$ cat config.mk
export PLATFORM = asap7
export DESIGN_NAME = multicycle_control
export DESIGN_NICKNAME = d
export VERILOG_FILES = /design/src/rtl/multicycle_control.sv
export SDC_FILE = /design/constraint.sdc
export NUM_CORES = 1
export LEC_CHECK = 0
export BUFFER_PORTS_ARGS = -buffer_cell BUFx4_ASAP7_75t_R
export CAP_MARGIN = 20
export CORE_MARGIN = 1
export CORE_UTILIZATION = 55
export CORNER = TC
export DETAILED_ROUTE_END_ITERATION = 7
export HOLD_SLACK_MARGIN = 2.0
export PLACE_DENSITY = 0.82
export SETUP_SLACK_MARGIN = 2.0
export SLEW_MARGIN = 25
export SYNTH_ARGS = -nofsm -noshare
export SYNTH_HDL_FRONTEND = slang
export SYNTH_SLANG_ARGS = --single-unit
$ cat constraint.sdc
# times in ps, capacitances in fF
create_clock -name clk -period 430 [get_ports clk]
set_input_delay 86 -clock clk [delete_from_list [all_inputs] [get_ports clk]]
set_output_delay 86 -clock clk [all_outputs]
set_load 1 [all_outputs]
$ cat src/rtl/multicycle_control.sv
// Multicycle MIPS-style control unit: Moore FSM driving datapath strobes, with
// parameterised memory wait states and a retired-instruction counter.
module multicycle_control #(
  parameter int unsigned MEM_WAIT = 0,
  parameter int unsigned CNT_W    = 32
) (
  input  logic             clk,
  input  logic             rst_n,
  input  logic [5:0]       opcode,
  input  logic [5:0]       funct,
  output logic             PCWrite,
  output logic             PCWriteCond,
  output logic             PCWriteCondNot,
  output logic             IorD,
  output logic             MemRead,
  output logic             MemWrite,
  output logic             IRWrite,
  output logic             RegWrite,
  output logic             ALUSrcA,
  output logic             ImmSrc,
  output logic [1:0]       ALUSrcB,
  output logic [1:0]       PCSource,
  output logic [1:0]       RegDst,
  output logic [2:0]       MemToReg,
  output logic [3:0]       ALUOp,
  output logic [3:0]       state,
  output logic             halted,
  output logic [CNT_W-1:0] instr_count
);

  typedef enum logic [3:0] {
    StFetch  = 4'd0,
    StDecode = 4'd1,
    StMemAdr = 4'd2,
    StMemRd  = 4'd3,
    StMemWb  = 4'd4,
    StMemWr  = 4'd5,
    StExec   = 4'd6,
    StAluWb  = 4'd7,
    StBranch = 4'd8,
    StJump   = 4'd9,
    StTrap   = 4'd15
  } state_e;

  localparam logic [5:0] OpR     = 6'b000000;
  localparam logic [5:0] OpLw    = 6'b100011;
  localparam logic [5:0] OpSw    = 6'b101011;
  localparam logic [5:0] OpBeq   = 6'b000100;
  localparam logic [5:0] OpBne   = 6'b000101;
  localparam logic [5:0] OpAddi  = 6'b001000;
  localparam logic [5:0] OpSlti  = 6'b001010;
  localparam logic [5:0] OpSltiu = 6'b001011;
  localparam logic [5:0] OpAndi  = 6'b001100;
  localparam logic [5:0] OpOri   = 6'b001101;
  localparam logic [5:0] OpXori  = 6'b001110;
  localparam logic [5:0] OpLui   = 6'b001111;
  localparam logic [5:0] OpJ     = 6'b000010;
  localparam logic [5:0] OpJal   = 6'b000011;
  localparam logic [5:0] FnJr    = 6'b001000;

  localparam logic [3:0] AluAdd  = 4'b0000;
  localparam logic [3:0] AluSub  = 4'b0001;
  localparam logic [3:0] AluRtyp = 4'b0010;
  localparam logic [3:0] AluAnd  = 4'b0011;
  localparam logic [3:0] AluOr   = 4'b0100;
  localparam logic [3:0] AluXor  = 4'b0101;
  localparam logic [3:0] AluSlt  = 4'b0110;
  localparam logic [3:0] AluLui  = 4'b0111;
  localparam logic [3:0] AluSltu = 4'b1000;

  localparam logic [3:0] WaitLast = 4'(MEM_WAIT);

  state_e           state_q, state_d;
  logic [3:0]       wait_q, wait_d;
  logic [CNT_W-1:0] count_q, count_d;
  logic             wait_last;
  logic             retire;

  assign wait_last = (wait_q == WaitLast);

  always_comb begin
    state_d = state_q;
    case (state_q)
      StFetch:  if (wait_last) state_d = StDecode;
      StDecode: begin
        case (opcode)
          OpLw, OpSw:   state_d = StMemAdr;
          OpBeq, OpBne: state_d = StBranch;
          OpJ, OpJal:   state_d = StJump;
          OpR:          state_d = (funct == FnJr) ? StJump : StExec;
          OpAddi, OpSlti, OpSltiu, OpAndi, OpOri, OpXori, OpLui: state_d = StExec;
          default:      state_d = StTrap;
        endcase
      end
      StMemAdr: state_d = (opcode == OpLw) ? StMemRd : StMemWr;
      StMemRd:  if (wait_last) state_d = StMemWb;
      StMemWb:  state_d = StFetch;
      StMemWr:  if (wait_last) state_d = StFetch;
      StExec:   state_d = StAluWb;
      StAluWb, StBranch, StJump: state_d = StFetch;
      StTrap:   state_d = StTrap;
      default:  state_d = StFetch;
    endcase
  end

  // Only instruction-completing states ever move to FETCH, so this is the retire condition.
  assign retire  = (state_d == StFetch) && (state_q != StFetch);
  // Any state change restarts the wait counter; only FETCH/MEMRD/MEMWR actually use it.
  assign wait_d  = (state_d != state_q) ? 4'd0 : wait_q + 4'd1;
  assign count_d = retire ? count_q + CNT_W'(1) : count_q;

  always_ff @(posedge clk) begin
    if (!rst_n) begin
      state_q <= StFetch;
      wait_q  <= 4'd0;
      count_q <= '0;
    end else begin
      state_q <= state_d;
      wait_q  <= wait_d;
      count_q <= count_d;
    end
  end

  always_comb begin
    PCWrite        = 1'b0;
    PCWriteCond    = 1'b0;
    PCWriteCondNot = 1'b0;
    IorD           = 1'b0;
    MemRead        = 1'b0;
    MemWrite       = 1'b0;
    IRWrite        = 1'b0;
    RegWrite       = 1'b0;
    ALUSrcA        = 1'b0;
    ImmSrc         = 1'b0;
    ALUSrcB        = 2'b00;
    PCSource       = 2'b00;
    RegDst         = 2'b00;
    MemToReg       = 3'b000;
    ALUOp          = AluAdd;
    halted         = 1'b0;
    case (state_q)
      StFetch: begin
        MemRead = 1'b1;
        ALUSrcB = 2'b01;
        // Gated by rst_n so a held reset never latches an instruction.
        IRWrite = wait_last & rst_n;
        PCWrite = wait_last & rst_n;
      end
      StDecode: ALUSrcB = 2'b11;
      StMemAdr: begin
        ALUSrcA = 1'b1;
        ALUSrcB = 2'b10;
      end
      StMemRd: begin
        IorD    = 1'b1;
        MemRead = 1'b1;
      end
      StMemWb: begin
        MemToReg = 3'b001;
        RegWrite = 1'b1;
      end
      StMemWr: begin
        IorD     = 1'b1;
        MemWrite = 1'b1;
      end
      StExec: begin
        ALUSrcA = 1'b1;
        if (opcode == OpR) begin
          ALUSrcB = 2'b00;
          ALUOp   = AluRtyp;
        end else begin
          ALUSrcB = 2'b10;
          case (opcode)
            OpSlti:  ALUOp = AluSlt;
            OpSltiu: ALUOp = AluSltu;
            OpAndi:  ALUOp = AluAnd;
            OpOri:   ALUOp = AluOr;
            OpXori:  ALUOp = AluXor;
            OpLui:   ALUOp = AluLui;
            default: ALUOp = AluAdd;
          endcase
          ImmSrc = (opcode == OpAndi) || (opcode == OpOri) || (opcode == OpXori);
        end
      end
      StAluWb: begin
        RegWrite = 1'b1;
        RegDst   = (opcode == OpR) ? 2'b01 : 2'b00;
      end
      StBranch: begin
        ALUSrcA        = 1'b1;
        ALUOp          = AluSub;
        PCSource       = 2'b01;
        PCWriteCond    = (opcode == OpBeq);
        PCWriteCondNot = (opcode == OpBne);
      end
      StJump: begin
        PCWrite  = 1'b1;
        PCSource = (opcode == OpR) ? 2'b11 : 2'b10;
        if (opcode == OpJal) begin
          RegWrite = 1'b1;
          RegDst   = 2'b10;
          MemToReg = 3'b010;
        end
      end
      StTrap:  halted = 1'b1;
      default: ;
    endcase
  end

  assign state       = state_q;
  assign instr_count = count_q;

endmodule

==> impl_metrics.sql <==
INSERT INTO impl_metrics (metric_group, metric, value, unit) VALUES
('floorplan', 'floorplan.initialDensity', '0.568', ''),
('routing', 'drt_pre_antenna_iters', '4', ''),
('global_routing', 'grt_first_pass_wirelength', '1360', 'microns'),
('routing', 'wl_m3', '409', 'microns'),
('worst_setup_path', 'end_kind', 'output pin', ''),
('global_routing', 'number_of_global_route_vias_before_repair', '3069', ''),
('logic_synthesis', 'most_frequent_cells_after_synthesis', 'INVx1_ASAP7_75t_R (49), DFFHQNx1_ASAP7_75t_R (40), AND3x1_ASAP7_75t_R (32)', ''),
('outcome', 'status', 'completed', ''),
('global_routing', 'grt_overall_usage', '0.0910', ''),
('pwr', 'internal_power', '0.000260', 'W'),
('placed_design', 'place.detailed.hpwl', '636', 'microns'),
('clock_network', 'cts_max_path_buffers', '2', ''),
('pwr', 'sequential_cell_fraction_of_total_power', '0.301', ''),
('sta', 'timing.clock.skew', '5.10', 'ps'),
('floorplan', 'fp.dieW', '10.6', 'microns'),
('sta', 'timing.setup.tns', '0', 'ps'),
('worst_setup_path', 'worstSetupStartpoint', 'state[3]', ''),
('sta', 'tightest_pin_transition', '76.4', 'ps'),
('routing', 'routed-via-count', '3216', ''),
('worst_hold_path', 'worstHoldPathType', 'reg2reg', ''),
('logic_synthesis', 'synth_area_leaders', 'DFFHQNx1_ASAP7_75t_R (29%), AND3x1_ASAP7_75t_R (6.9%), AND2x2_ASAP7_75t_R (6.3%)', ''),
('worst_setup_path', 'timing.critical_path.fanout_max', '15', ''),
('logic_synthesis', 'synth.avg_cell_area', '0.117', 'sq um'),
('pwr', 'ir_drop', '2940', 'uV'),
('layout', 'area_growth', '21.4', '%'),
('pwr', 'clockPowerShare', '0.137', ''),
('sta', 'rsz0062_at_grt', 'false', ''),
('logic_synthesis', 'synth.yosys.seq_area_share', '0.287', ''),
('floorplan', 'die_height', '10.6', 'microns'),
('sta', 'finalWorstSetupSlack', '13.9', 'ps'),
('global_routing', 'overflow', '0', ''),
('clock_network', 'cts_made_buffers', '5', ''),
('logic_synthesis', 'synth.ff_latch_count', '40', ''),
('routing', 'top_signal_layer_used', 'M5', ''),
('layout', 'diodes', '0', ''),
('routing', 'post_dr_wirelength_cell', '1.73', 'microns'),
('worst_setup_path', 'critical_path.startpoint_type', 'flip-flop', ''),
('floorplan', 'boundaryPins', '74', ''),
('worst_setup_path', 'data_required_time_of_the_critical_path', '344', 'ps'),
('sta', 'timing.final.max_slew_violations', '0', ''),
('pwr', 'power.share.switching', '0.394', ''),
('logic_synthesis', 'synth_cell_type_count', '32', ''),
('layout', 'nFillCells', '395', ''),
('worst_hold_path', 'hp-start', 'wait_q[2]', ''),
('floorplan', 'design.die.area', '112', 'sq um'),
('worst_setup_path', 'setup.worst_path.class', 'reg2out', ''),
('routing', 'drt-total-wl', '819', 'microns'),
('placed_design', 'preCtsSetupSlack', '8.89', 'ps'),
('logic_synthesis', 'netlist.top_cell.by_area', 'DFFHQNx1_ASAP7_75t_R', ''),
('logic_synthesis', 'synthMostInstantiatedCell', 'INVx1_ASAP7_75t_R', ''),
('logic_synthesis', 'async_reset_ff_frac', '0', ''),
('clock_network', 'clk_pin_slew', '32', 'ps'),
('global_routing', 'pin_count_of_the_biggest_net_entering_global_routing', '37', ''),
('routing', 'm4_wire_length', '86', 'microns'),
('clock_network', 'clkLatencyLatePin', '54', 'ps'),
('routing', 'post_drt_via_cell_ratio', '6.78', ''),
('layout', 'nets', '426', ''),
('routing', 'route.detailed.drc', '0', ''),
('sta', 'clock.fmax', '2400', 'MHz'),
('placed_design', 'io_buffers', '72', ''),
('sta', 'slew_headroom', '0.761', ''),
('logic_synthesis', 'synthCells', '347', ''),
('sta', 'hold_viol', '0', ''),
('pwr', 'power_per_standard_cell_area', '8710', 'nW/um^2'),
('placed_design', 'globalplace.congestion', '0.543', ''),
('floorplan', 'rows', '31', ''),
('pwr', 'pwr-share-comb', '0.563', ''),
('pwr', 'static_leakage_power', '51.7', 'nW'),
('logic_synthesis', 'synth_ff_type', 'DFFHQNx1_ASAP7_75t_R', ''),
('floorplan', 'core-area', '71.4', 'sq um'),
('clock_network', 'cts_tree', 'built', '');
[metal layers]
| layer | track usage | vias to the layer above |
|---|---|---|
| M7 | 0 | - |
| M6 | 0 | 0 |
| M5 | 0.0227 | 0 |
| M4 | 0.0356 | 33 |
| M3 | 0.183 | 204 |
| M2 | 0.200 | 1672 |
| M1 | - | 1307 |
[registers in the layout (all words and copies together) (netlist names)]
register and count:
wait_q 4, instr_count 32, state 4
[kinds of logic (layout without fill, tap and decap cells)]
family | count (synthesis) | in the layout | share of synthesized area
buffers and inverters | 72 | 137 | 0.101
other | 1 | 1 | 0.00108
DFF | 40 | 40 | 0.287
and+or+nand+nor | 156 | 156 | 0.373
xor gates and xnor gates | 17 | 17 | 0.0672
AOI/OAI and AO/OA | 61 | 61 | 0.171
[worst max-delay path, stage by stage (launching register included)]
cell and delay, ps:
DFFHQNx2_ASAP7_75t_R 92, INVx1_ASAP7_75t_R 24, BUFx3_ASAP7_75t_R 26, AND3x1_ASAP7_75t_R 36, AND5x1_ASAP7_75t_R 51, AO21x1_ASAP7_75t_R 20
BUFx4_ASAP7_75t_R 23
[layout make-up]
| cell class | instances | area, sq um | area share |
|---|---|---|---|
| multi-input combinational | 234 | 24.8 | 0.503 |
| sequential | 40 | 11.7 | 0.237 |
| timing repair buffer | 81 | 8.14 | 0.165 |
| inverter | 49 | 2.16 | 0.0438 |
| tap | 62 | 1.81 | 0.0367 |
| clock buffer | 7 | 0.642 | 0.0130 |
| tie | 1 | 0.0437 | 0.000888 |
[per-stage QoR]
stage | cell area [sq um] | util | cells | hold WS, ps | power (W)
3_5_place_dp | 48.6 | 0.680 | 467 | 69.8 | 0.000374
5_1_grt | 49.3 | 0.690 | 474 | 70.1 | 0.000444
3_3_place_gp | 48.6 | 0.680 | 467 | 68.8 | 0.000372
4_1_cts | 49.2 | 0.689 | 474 | 68.5 | 0.000429
6_report | 49.3 | 0.690 | 474 | 68.8 | 0.000429
2_1_floorplan | 40.6 | - | 347 | 66.6 | 0.000316
[final timing paths]
kind	to	slack [ps]	cells past startpoint
min reg2reg	wait_q[2]	69	2
min	wait_q[2]	69	2
max	RegWrite	14	6
max reg2reg	instr_count[29]	31	8
[power by group through the flow]
stage / clock [W] / sequential, W / combinational, W
after global routing: 0.0000616 / 0.000130 / 0.000252
after CTS: 0.0000584 / 0.000129 / 0.000242
final: 0.0000586 / 0.000129 / 0.000241
after detailed placement: 0 / 0.000134 / 0.000241
after global placement: 0 / 0.000134 / 0.000239
after floorplan: 0 / 0.000131 / 0.000185
[cell usage in the layout, fill, tap and decap left out, drive strengths merged, types with 7 or more instances in the layout]
cell type / synthesis / layout
OA211: 7 / 7
OR3: 19 / 19
AO21: 13 / 13
AND3: 32 / 32
OAI21: 12 / 12
INV: 49 / 49
DFFHQN: 40 / 40
OA21: 12 / 12
AND2: 29 / 29
OR5: 8 / 8
NOR2: 10 / 10
AOI21: 12 / 12
NAND2: 13 / 13
XNOR2: 14 / 14
OR4: 18 / 18
BUF: 23 / 88
OR2: 12 / 12
[what timing repair did]
| item | in CTS | in global routing |
|---|---|---|
| setup buffers | 0 | 0 |
| hold buffers | 0 | 0 |
| endpoints found under the setup margin | 0 | 2 |
| resized for setup | 0 | 2 |
Note: power is estimated with default switching activity, not from simulation.
